**src/rtl/binary_to_gray.sv**
```systemverilog
// binary_to_gray: registered binary-to-Gray encoder with an independent
// Gray-to-binary decoder, one-cycle latency and a single valid qualifier.
// Optional macro BIN2GRAY_CHECK_EN adds a sticky round-trip error flag that
// decodes the registered Gray output and compares it with the binary input
// that produced it. Without the macro, err is tied to 0.
module binary_to_gray #(
    parameter int unsigned WIDTH = 4
) (
    input  logic             clk,
    input  logic             rst,
    input  logic             in_valid,
    input  logic [WIDTH-1:0] binary_in,
    input  logic [WIDTH-1:0] gray_in,
    output logic [WIDTH-1:0] gray_out,
    output logic [WIDTH-1:0] binary_out,
    output logic             out_valid,
    output logic             err
);

    logic [WIDTH-1:0] gray_d;
    logic [WIDTH-1:0] bin_d;
    logic [WIDTH-1:0] gray_q;
    logic [WIDTH-1:0] bin_q;
    logic             valid_q;

    // XOR chain from MSB downwards; each binary bit depends on all Gray bits above it
    function automatic logic [WIDTH-1:0] gray2bin(input logic [WIDTH-1:0] g);
        logic [WIDTH-1:0] b;
        b            = '0;
        b[WIDTH-1]   = g[WIDTH-1];
        for (int unsigned i = 1; i < WIDTH; i++) begin
            b[WIDTH-1-i] = b[WIDTH-i] ^ g[WIDTH-1-i];
        end
        return b;
    endfunction

    // Combinational encode and decode of the current inputs
    always_comb begin
        gray_d            = '0;
        gray_d[WIDTH-1]   = binary_in[WIDTH-1];
        for (int unsigned i = 0; i + 1 < WIDTH; i++) begin
            gray_d[i] = binary_in[i+1] ^ binary_in[i];
        end
        bin_d = gray2bin(gray_in);
    end

    // Output register: capture on valid, hold data otherwise, reset wins
    always_ff @(posedge clk) begin
        if (rst) begin
            gray_q  <= '0;
            bin_q   <= '0;
            valid_q <= 1'b0;
        end else begin
            valid_q <= in_valid;
            if (in_valid) begin
                gray_q <= gray_d;
                bin_q  <= bin_d;
            end
        end
    end

    assign gray_out   = gray_q;
    assign binary_out = bin_q;
    assign out_valid  = valid_q;

`ifdef BIN2GRAY_CHECK_EN
    logic [WIDTH-1:0] bin_copy_q;
    logic             err_q;
    logic             mismatch;

    // Round-trip comparison of the registered Gray code against its source
    always_comb begin
        mismatch = valid_q && (gray2bin(gray_q) != bin_copy_q);
    end

    // Source copy tracks the output register; err is sticky until reset
    always_ff @(posedge clk) begin
        if (rst) begin
            bin_copy_q <= '0;
            err_q      <= 1'b0;
        end else begin
            if (in_valid) begin
                bin_copy_q <= binary_in;
            end
            if (mismatch) begin
                err_q <= 1'b1;
            end
        end
    end

    assign err = err_q;
`else
    assign err = 1'b0;
`endif

endmodule

```
**config.mk**
```make
export PLATFORM = ihp-sg13g2
export DESIGN_NAME = binary_to_gray
export DESIGN_NICKNAME = d
export VERILOG_FILES = /design/src/rtl/binary_to_gray.sv
export SDC_FILE = /design/constraint.sdc
export NUM_CORES = 1
export LEC_CHECK = 0
export ABC_AREA = 1
export BUFFER_PORTS_ARGS = -buffer_cell sg13g2_buf_4
export CAP_MARGIN = 10
export CORE_AREA = 20 20 83 86
export DETAILED_ROUTE_END_ITERATION = 16
export DIE_AREA = 0 0 103 106
export HOLD_SLACK_MARGIN = 0.03
export PLACE_DENSITY = 0.54
export SYNTH_ARGS = -nofsm -noshare
export SYNTH_HDL_FRONTEND = slang
export SYNTH_SLANG_ARGS = --single-unit
```
**constraint.sdc**
```tcl
create_clock -name clk -period 0.8 [get_ports clk]
set_input_delay 0.04 -clock clk [delete_from_list [all_inputs] [get_ports clk]]
set_output_delay 0.04 -clock clk [all_outputs]
set_load 0.01 [all_outputs]
```
# --- Word-level counts from Yosys, hierarchy flattened ---
# Index checks and enable logic that the tools add are counted.
totals:
  reg_bits: 9
  latchBits: 0
  ramBits: 0
  mem_bits_ro: 0
  inputBits: 11
  word_cells: 9
  n_memories: 0
op_classes:
  n_addsub: 0
  n_mul: 0
  div: 0
  n_lt_le_gt_ge: 0
  eq_ne: 0
  shift: 0
  mux: 0
  bitwise_logic: 6
  n_reduce_logical: 0
ops:
  columns: ["op", "n"]
  rows:
  - ["$xor 1x1->1", 6]

# --- Longest topological paths before layout ---
# Gate-level depths: netlist of run 1.
depth:
  depth_word: 3
  ltp_mapped: 8
  mapped_depth_nobuf: 8

# --- Worst setup path after synthesis of run 1 ---
# No wires, ideal clock.
synth_timing:
  kind: "input-to-reg"
  from: "in gray_in[2]"
  to: "reg bin_q[0], in the netlist binary_out[0]"
  arrival_time_ns: 0.382
  path_slack_ns: 0.298
  cell_stages: 8
  cell_sequence: "inv_2 nand2_2 nand2_2 nand2_2 nand2_1 nand2_1 nor2b_1 nor2b_1"
synth_between:
  elab_chain_cells: 3
synth_lines:
  columns: ["element", "line_no", "text"]
  rows:
  - ["start: declaration", "13", "input logic [WIDTH-1:0] gray_in,"]
  - ["$xor 1x1->1 (3 in a row)", "32", "b[WIDTH-1-i] = b[WIDTH-i] ^ g[WIDTH-1-i];"]
  - ["end signal: assignment", "57", "bin_q <= bin_d;"]
  - ["end: declaration", "23", "logic [WIDTH-1:0] bin_q;"]
# Every way passes these cells.
# A chain may end at the register's enable or synchronous reset.

==> metrics.txt, run 1 <==
run status=complete, no violations; grt ovf=0; worst min-delay path category=in2reg; clock network fraction of design power=0.181; fraction of layout cells with a size suffix above 1=0.3571; PD cells=800.0 mW/mm²; most frequent cells in the layout=19 x buf_4, 9 x dfrbpq_1, 9 x tiehi, 8 x a21oi_1; Initial Utilization=0.2149; vias after detailed routing=371; DP Wirelength=1366 µm; R2R cell count=3; Final setup viols=0; Port Buffers=19; max cap viols=0; antenna violations before repair=0; Hold Path End=binary_out[3]; Req. time, crit path=0.83 ns; clock period minus worst slack=0.7215 ns; Power, Total=969.6 µW; Setup TNS=0 ns; post-synthesis register bit count=9; cell internal pwr=799.7 µW; sequential area share after synthesis=0.5436; Mapped Area=811.0 µm²; Hold Startpoint=gray_in[3]; Rows=16; fmax=1.386 GHz; CP startpoint kind=input port; fin area=0.001212 mm²; clock sinks=9; die height=106 µm; Metal3 Use GR=0.04115; worst r2r src=binary_out[0]; max-fanout violation count=0; gr busiest metal=Metal2; Critical Path Fanout Max=8; R2R Setup Slk=0.28 ns; Longest Clk Path Bufs=2; Synth cell types=16; Ys Warns=1; commonest non-fill, non-tap cell in the layout=buf_4; # fillers=265; Post-CTS Setup Inserts=0; fin crit share=0.9019; DRT iter0 DRCs=18; Arr. time, crit path=0.75 ns; vias in the first global route=442; vias per cell=4.417; ANT nets after route=0; Avg Inst Size Synth=15.90 µm²; Least-Margin Pin Slew=0.1397 ns; Metal2 Use GR=0.05425; Post-DP Area=0.001143 mm²; hold_ws=0.05145 ns; RR Endpoint=binary_out[0]; Net Switching=169.8 µW; Layout area overhead=49.44%; nature of the critical path endpoint=flip-flop; Total Routing Usage GR=0.02341; CTS tree=built; antenna fix cells=0; CORE AREA=0.003774 mm²; Peak supply drop=0.002389 V; Final Non-Filler Cells=84; First-pass DRT Iterations=2; Switching Fraction=0.1751; Post-Synthesis Cells=51; largest net degree at the start of global routing=9; drt drc=0; H-tree Lvls=1; Die X=103 µm; IO Count=21; Crit Path Class=in2reg; wire length per cell=18.80 µm; final hold vios=0; DP Cell Count=78; clock root buffer=buf_2; combinational power share=0.149; sequential share of power=0.670; global-route wire length before repair=2671 µm; Pleak=165.2 nW; Final Slew Violations=0; routed wire length=1579 µm; count of cells along the worst hold path=3; Tapcells=0; Metal4 Use GR=0; Clock transition at path regs=0.06 ns; Num CTS Buffers=3; Slew headroom=0.9443; worst-skew pair later-pin latency=0.16 ns; skew final=0 ns; die area=0.01092 mm²; final-stage net count=96; unrepaired setup endpoints after global routing=no; GP Congestion=0.4844
==> synthesized netlist by cell type (all sizes together) <==
library cell,number,area [µm²]
a21oi,8,72.58
buf,2,16.33
dfrbpq,9,440.9
inv,8,50.80
nand2,7,65.32
nand3,2,18.14
nor2,1,7.258
nor2b,2,18.14
o21ai,7,63.50
tiehi,1,7.258
tielo,1,7.258
xnor2,3,43.55
==> power by group through the flow <==
stage | clock network (mW) | logic [mW] | registers (mW)
6_report | 0.175 | 0.144 | 0.650
2_1_floorplan | 0 | 0.0511 | 0.664
4_1_cts | 0.189 | 0.147 | 0.650
3_3_place_gp | 0 | 0.138 | 0.659
5_1_grt | 0.203 | 0.164 | 0.651
3_5_place_dp | 0 | 0.140 | 0.660
==> worst max-delay path, cell delays in order <==
cell and delay [ns]:
dlygate4sd3_1 0.35, buf_4 0.09, buf_2 0.11, o21ai_1 0.08
a21oi_1 0.08
==> flip-flops by register name (all words and copies together), names as in the netlist <==
name / flops
binary_out: 4
gray_out: 4
out_valid: 1
==> metrics by stage <==
stage          setup slack (ns)    util
2_1_floorplan            0.2983       -
3_3_place_gp             0.1780  0.3029
3_5_place_dp             0.1613  0.3029
4_1_cts                 0.01456  0.3202
5_1_grt                 0.02168  0.3212
6_report                0.07846  0.3212
==> area by class of cell <==
class / count / area (µm²) / area share
Sequential cell: 9 / 440.9 / 0.3638
Timing Repair Buffer: 23 / 326.6 / 0.2695
Multi-Input combinational cell: 30 / 288.5 / 0.2380
Tie cell: 10 / 72.58 / 0.05988
Inverter: 8 / 50.80 / 0.04192
Clock buffer: 3 / 27.22 / 0.02246
Clock inverter: 1 / 5.443 / 0.004491
==> what timing repair did <==
| action | in CTS | in global routing |
|---|---|---|
| resized for setup | 0 | 2 |
| endpoints found under the setup margin | 0 | 8 |
| endpoints found under the hold margin | 1 | 0 |
| hold buffers | 2 | 0 |
==> worst max path at each step <==
| stage | from | end | slack, ns | cells after the start |
|---|---|---|---|---|
| floorplan | gray_in[2] | binary_out[0] | 0.30 | 8 |
| global placement | gray_in[3] | binary_out[0] | 0.18 | 9 |
| detailed placement | gray_in[2] | binary_out[0] | 0.16 | 8 |
| CTS | in_valid | gray_out[2] | 0.01 | 5 |
| global route | rst | gray_out[2] | 0.02 | 5 |
| finish | in_valid | gray_out[2] | 0.08 | 5 |
==> cells by family after synthesis <==
logic type	count (synthesis)	synth area share
AND/OR/NAND/NOR	12	0.1342
XOR/XNOR	3	0.05369
other	2	0.01790
flip-flops	9	0.5436
buffers and inverters	10	0.08277
AO/OA/AOI/OAI	15	0.1678
==> per-layer routing <==
layer / vias up / wire, µm
Metal2: 145 / 800
Metal1: 224 / -
Metal3: 2 / 771
Metal5: - / 0
Metal4: 0 / 6
No activity file was read; power rests on OpenSTA's default activity.
==> run 2: changes to the inputs <==
--- a/config.mk
+++ b/config.mk
@@ -6,13 +6,13 @@
 export NUM_CORES = 1
 export LEC_CHECK = 0
 export ABC_AREA = 1
-export BUFFER_PORTS_ARGS = -buffer_cell sg13g2_buf_4
 export CAP_MARGIN = 10
 export CORE_AREA = 20 20 83 86
 export DETAILED_ROUTE_END_ITERATION = 16
 export DIE_AREA = 0 0 103 106
+export DONT_BUFFER_PORTS = 1
 export HOLD_SLACK_MARGIN = 0.03
-export PLACE_DENSITY = 0.54
+export PLACE_DENSITY = 0.47
 export SYNTH_ARGS = -nofsm -noshare
 export SYNTH_HDL_FRONTEND = slang
 export SYNTH_SLANG_ARGS = --single-unit
==> metrics.txt, run 2 (synthesis gave the netlist of run 1 again) <==
max-fanout violation count=0 (unchanged); CORE AREA=0.003774 mm² (unchanged); worst min-delay path category=in2reg; Total Routing Usage GR=0.02370 (+0.0002890); DP Wirelength=1247 µm (-8.7%); fin crit share=0.8862 (-0.01568); wire length per cell=23.15 µm (+23%); Peak supply drop=0.001782 V (-25%); vias in the first global route=398 (-10%); drt drc=0 (unchanged); antenna violations before repair=0 (unchanged); max cap viols=0 (unchanged); Tapcells=0 (unchanged); critical-path cell list=dlygate4sd3_1, buf_1, o21ai_1, a21oi_1; H-tree Lvls=1 (unchanged); Die X=103 µm (unchanged); die area=0.01092 mm² (unchanged); clock sinks=9 (unchanged); First-pass DRT Iterations=2 (unchanged); global-route wire length before repair=2606 µm (-2.4%); Port Buffers=0 (-19); run status=complete, no violations; vias after detailed routing=361 (-2.7%); clock root buffer=buf_2; worst-skew pair later-pin latency=0.15 ns (about the same); skew final=0 ns (unchanged); Longest Clk Path Bufs=2 (unchanged); fin area=0.001069 mm² (-12%); Metal2 Use GR=0.06391 (+0.009655); clock period minus worst slack=0.7090 ns (-0.01254 ns); nature of the critical path endpoint=flip-flop; antenna fix cells=0 (unchanged); Num CTS Buffers=3 (unchanged); unrepaired setup endpoints after global routing=no; count of cells along the worst hold path=3 (unchanged); die height=106 µm (unchanged); fmax=1.410 GHz (+1.8%); CP startpoint kind=input port; max incr delay on CP=0.37 ns (+0.02 ns); ANT nets after route=0 (unchanged); Metal4 Use GR=0 (unchanged); vias per cell=4.878 (+10%); Setup TNS=0 ns (unchanged); Req. time, crit path=0.83 ns (about the same); Crit Path Class=in2reg; R2R cell count=3 (unchanged); # fillers=271 (+2.3%); GP Congestion=0.4681 (-3.4%); largest net degree at the start of global routing=14 (+5); PD cells=872.0 mW/mm² (+9.0%); Critical Path Fanout Max=8 (unchanged); fraction of layout cells with a size suffix above 1=0.1216 (-0.2355); DRT iter0 DRCs=15 (-3); Pleak=171.8 nW (+4.0%); routed wire length=1713 µm (+8.5%); grt ovf=0 (unchanged); Arr. time, crit path=0.74 ns (about the same); final hold vios=0 (unchanged); Slew headroom=0.9373 (-0.006945); Rows=16 (unchanged); most frequent cells in the layout=9 x dfrbpq_1, 9 x tiehi, 9 x dlygate4sd3_1, 8 x a21oi_1; Final setup viols=0 (unchanged); CP max stage cell=dlygate4sd3_1; final-stage net count=86 (-10%); Least-Margin Pin Slew=0.1571 ns (+0.01742 ns); CTS tree=built; Metal3 Use GR=0.03522 (-0.005925); Clock transition at path regs=0.06 ns (about the same); Initial Utilization=0.2149 (unchanged); Post-DP Area=852.8 µm² (-25%); Final Slew Violations=0 (unchanged); gr busiest metal=Metal2; IO Count=21 (unchanged); Layout area overhead=31.77%
==> run 2: cell types whose count changed in the layout (fill, tap and decap cells not counted), sizes merged <==
cell | previous run | this run
buf | 24 | 6
dlygate4sd2 | 0 | 1
dlygate4sd3 | 2 | 9
==> run 2: critical path: cells and delay by family <==
family / cells / cell delay [ns]
buffers and inverters: 2 / 0.54
AOI/OAI and AO/OA: 2 / 0.17
==> run 2: final cells by class <==
| class | count | area (µm²) | area share |
|---|---|---|---|
| Clock buffer | 3 | 27.22 | 0.02547 |
| Clock inverter | 1 | 5.443 | 0.005093 |
| Inverter | 8 | 50.80 | 0.04754 |
| Multi-Input combinational cell | 30 | 288.5 | 0.2699 |
| Sequential cell | 9 | 440.9 | 0.4126 |
| Tie cell | 10 | 72.58 | 0.06791 |
| Timing Repair Buffer | 13 | 183.3 | 0.1715 |
==> run 2: timing repair <==
action / CTS / global route
setup endpoints to repair: 0 / 2
endpoints found under the hold margin: 9 / 2
setup buffers: 0 / 1
resized for setup: 0 / 1
hold buffers: 9 / 2
==> run 2: where the power goes <==
group          internal [mW]  switching (mW)
clock                 0.0783          0.0984
sequential             0.640          0.0196
combinational         0.0509          0.0444
==> run 2: per-layer routing <==
metal,wire (µm),share of wire,up-vias
Metal3,696,0.41,0
Metal2,1017,0.59,156
Metal4,0,0,0
Metal5,0,0,-
Metal1,-,-,205
==> run 2: through the flow <==
step	util	std cells	hold slack (ns)	power, mW	worst slack (ns)
floorplan	-	59	0.09585	0.7151	0.2983
global placement	0.2260	57	0.09938	0.7249	0.2608
detailed placement	0.2260	57	0.09917	0.7250	0.2519
CTS	0.2736	70	0.03571	0.9428	0.01726
global route	0.2832	74	0.05882	0.9823	0.02473
finish	0.2832	74	0.04747	0.9319	0.09100
==> run 2: worst paths after layout <==
check / startpoint / endpoint / slack (ns)
max: in_valid / binary_out[2] / 0.09
min: in_valid / binary_out[0] / 0.05
max reg2reg: binary_out[0] / binary_out[0] / 0.26
min reg2reg: gray_out[3] / gray_out[3] / 0.36
==> run 3: changes to the inputs <==
--- a/config.mk
+++ b/config.mk
@@ -12,6 +12,7 @@
 export DIE_AREA = 0 0 103 106
 export DONT_BUFFER_PORTS = 1
 export HOLD_SLACK_MARGIN = 0.03
+export MAX_ROUTING_LAYER = Metal4
 export PLACE_DENSITY = 0.47
 export SYNTH_ARGS = -nofsm -noshare
 export SYNTH_HDL_FRONTEND = slang
==> metrics.txt, run 3 (synthesis gave the netlist of run 1 again) <==
run status=complete, no violations; Critical Path Fanout Max=8 (unchanged); Final setup viols=0 (unchanged); nature of the critical path endpoint=flip-flop; Req. time, crit path=0.83 ns (about the same); vias per cell=4.892 (+0.28%); # fillers=271 (unchanged); Initial Utilization=0.2149 (unchanged); fraction of layout cells with a size suffix above 1=0.1216 (unchanged); Buf+Inv Stages, Crit Path=2 (unchanged); Final Slew Violations=0 (unchanged); dpl ws=0.2519 ns (unchanged); ANT nets after route=0 (unchanged); antenna fix cells=0 (unchanged); drt drc=0 (unchanged); Tapcells=0 (unchanged); Layout area overhead=31.77% (unchanged); Clock transition at path regs=0.06 ns (about the same); Die X=103 µm (unchanged); fin crit share=0.8940 (+0.007803); skew final=0 ns (unchanged); routed wire length=1721 µm (+0.47%); max incr delay on CP=0.37 ns (about the same); Rows=16 (unchanged); DRT iter0 DRCs=15 (unchanged); First-pass DRT Iterations=2 (unchanged); die height=106 µm (unchanged); max-fanout violation count=0 (unchanged); max cap viols=0 (unchanged); Least-Margin Pin Slew=0.1570 ns (-0.00009322 ns); CP max stage cell=dlygate4sd3_1; final hold vios=0 (unchanged); Total Routing Usage GR=0.03330 (+0.009600); clock sinks=9 (unchanged); clock root buffer=buf_2; final-stage net count=86 (unchanged); final core utilization=0.2832 (unchanged); largest net degree at the start of global routing=14 (unchanged); CP startpoint kind=input port; GP Congestion=0.5734 (+22%); Num CTS Buffers=3 (unchanged); Setup TNS=0 ns (unchanged); antenna violations before repair=0 (unchanged); global-route wire length before repair=2613 µm (+0.27%); CTS tree=built; worst min-delay path category=in2reg; PD cells=872.6 mW/mm² (about the same); Longest Clk Path Bufs=2 (unchanged); grt ovf=0 (unchanged); vias after detailed routing=362 (+0.28%); fmax=1.398 GHz (-0.87%); vias in the first global route=396 (-0.50%); CORE AREA=0.003774 mm² (unchanged); worst-skew pair later-pin latency=0.15 ns (about the same); most frequent cells in the layout=9 x dfrbpq_1, 9 x tiehi, 9 x dlygate4sd3_1, 8 x a21oi_1; Port Buffers=0 (unchanged); die area=0.01092 mm² (unchanged); Arr. time, crit path=0.75 ns (about the same); critical-path cell list=dlygate4sd3_1, buf_1, o21ai_1, a21oi_1; Peak supply drop=0.001785 V (+0.14%); IO Count=21 (unchanged); wire length per cell=23.26 µm (+0.47%); setup ws final=0.08476 ns (-0.006242 ns); H-tree Lvls=1 (unchanged); CP top delay family=buffers and inverters; Pleak=171.8 nW (unchanged); clock period minus worst slack=0.7152 ns (+0.006242 ns); DP Wirelength=1247 µm (unchanged); unrepaired setup endpoints after global routing=no; hold_ws=0.04690 ns (-0.0005654 ns); R2R Setup Slk=0.26 ns (about the same); Power, Total=932.5 µW (about the same); Slew headroom=0.9374 (about the same); Crit Path Class=in2reg
[run 3: layout make-up]
cell class              instances  area, µm²  share of cell area
clock buffers                   3      27.22             0.02547
clock inverters                 1      5.443            0.005093
inverters                       8      50.80             0.04754
multi-input cells              30      288.5              0.2699
flip-flops and latches          9      440.9              0.4126
tie cells                      10      72.58             0.06791
repair buffers                 13      183.3              0.1715
[run 3: path summary, 6_finish.rpt]
path | startpoint | end | depth (start not counted)
worst max-delay path | in_valid | binary_out[2] | 4
worst min-delay path | in_valid | binary_out[0] | 3
worst max register to register | binary_out[0] | binary_out[0] | 3
worst min register to register | gray_out[3] | gray_out[3] | 2
[run 3: worst min-delay path, cell delays in order]
cell	delay, ns
nand2_1	0.03
nor2b_1	0.03
nor2b_1	0.04
[run 3: metrics by stage]
stage,instance area [µm²],instances
4_1_cts,1032,70
3_3_place_gp,852.8,57
2_1_floorplan,869.1,59
5_1_grt,1069,74
6_report,1069,74
3_5_place_dp,852.8,57
[run 3: where the power goes]
group	switching [mW]	internal, mW	total (mW)
logic	0.0445	0.0509	0.0955
registers	0.0196	0.640	0.660
clock network	0.0988	0.0783	0.177
[run 3: repair_timing]
item | in CTS | in global routing
resized for setup | 0 | 1
setup buffers | 0 | 1
hold buffers | 9 | 2
endpoints found under the setup margin | 0 | 2
hold endpoints to repair | 9 | 2
[run 3: metal layers]
layer	GRT usage	up-vias	wire (µm)
Metal1	-	205	-
Metal2	0.06391	157	1017
Metal3	0.03522	0	703
Metal4	0	0	0
Metal5	-	-	0
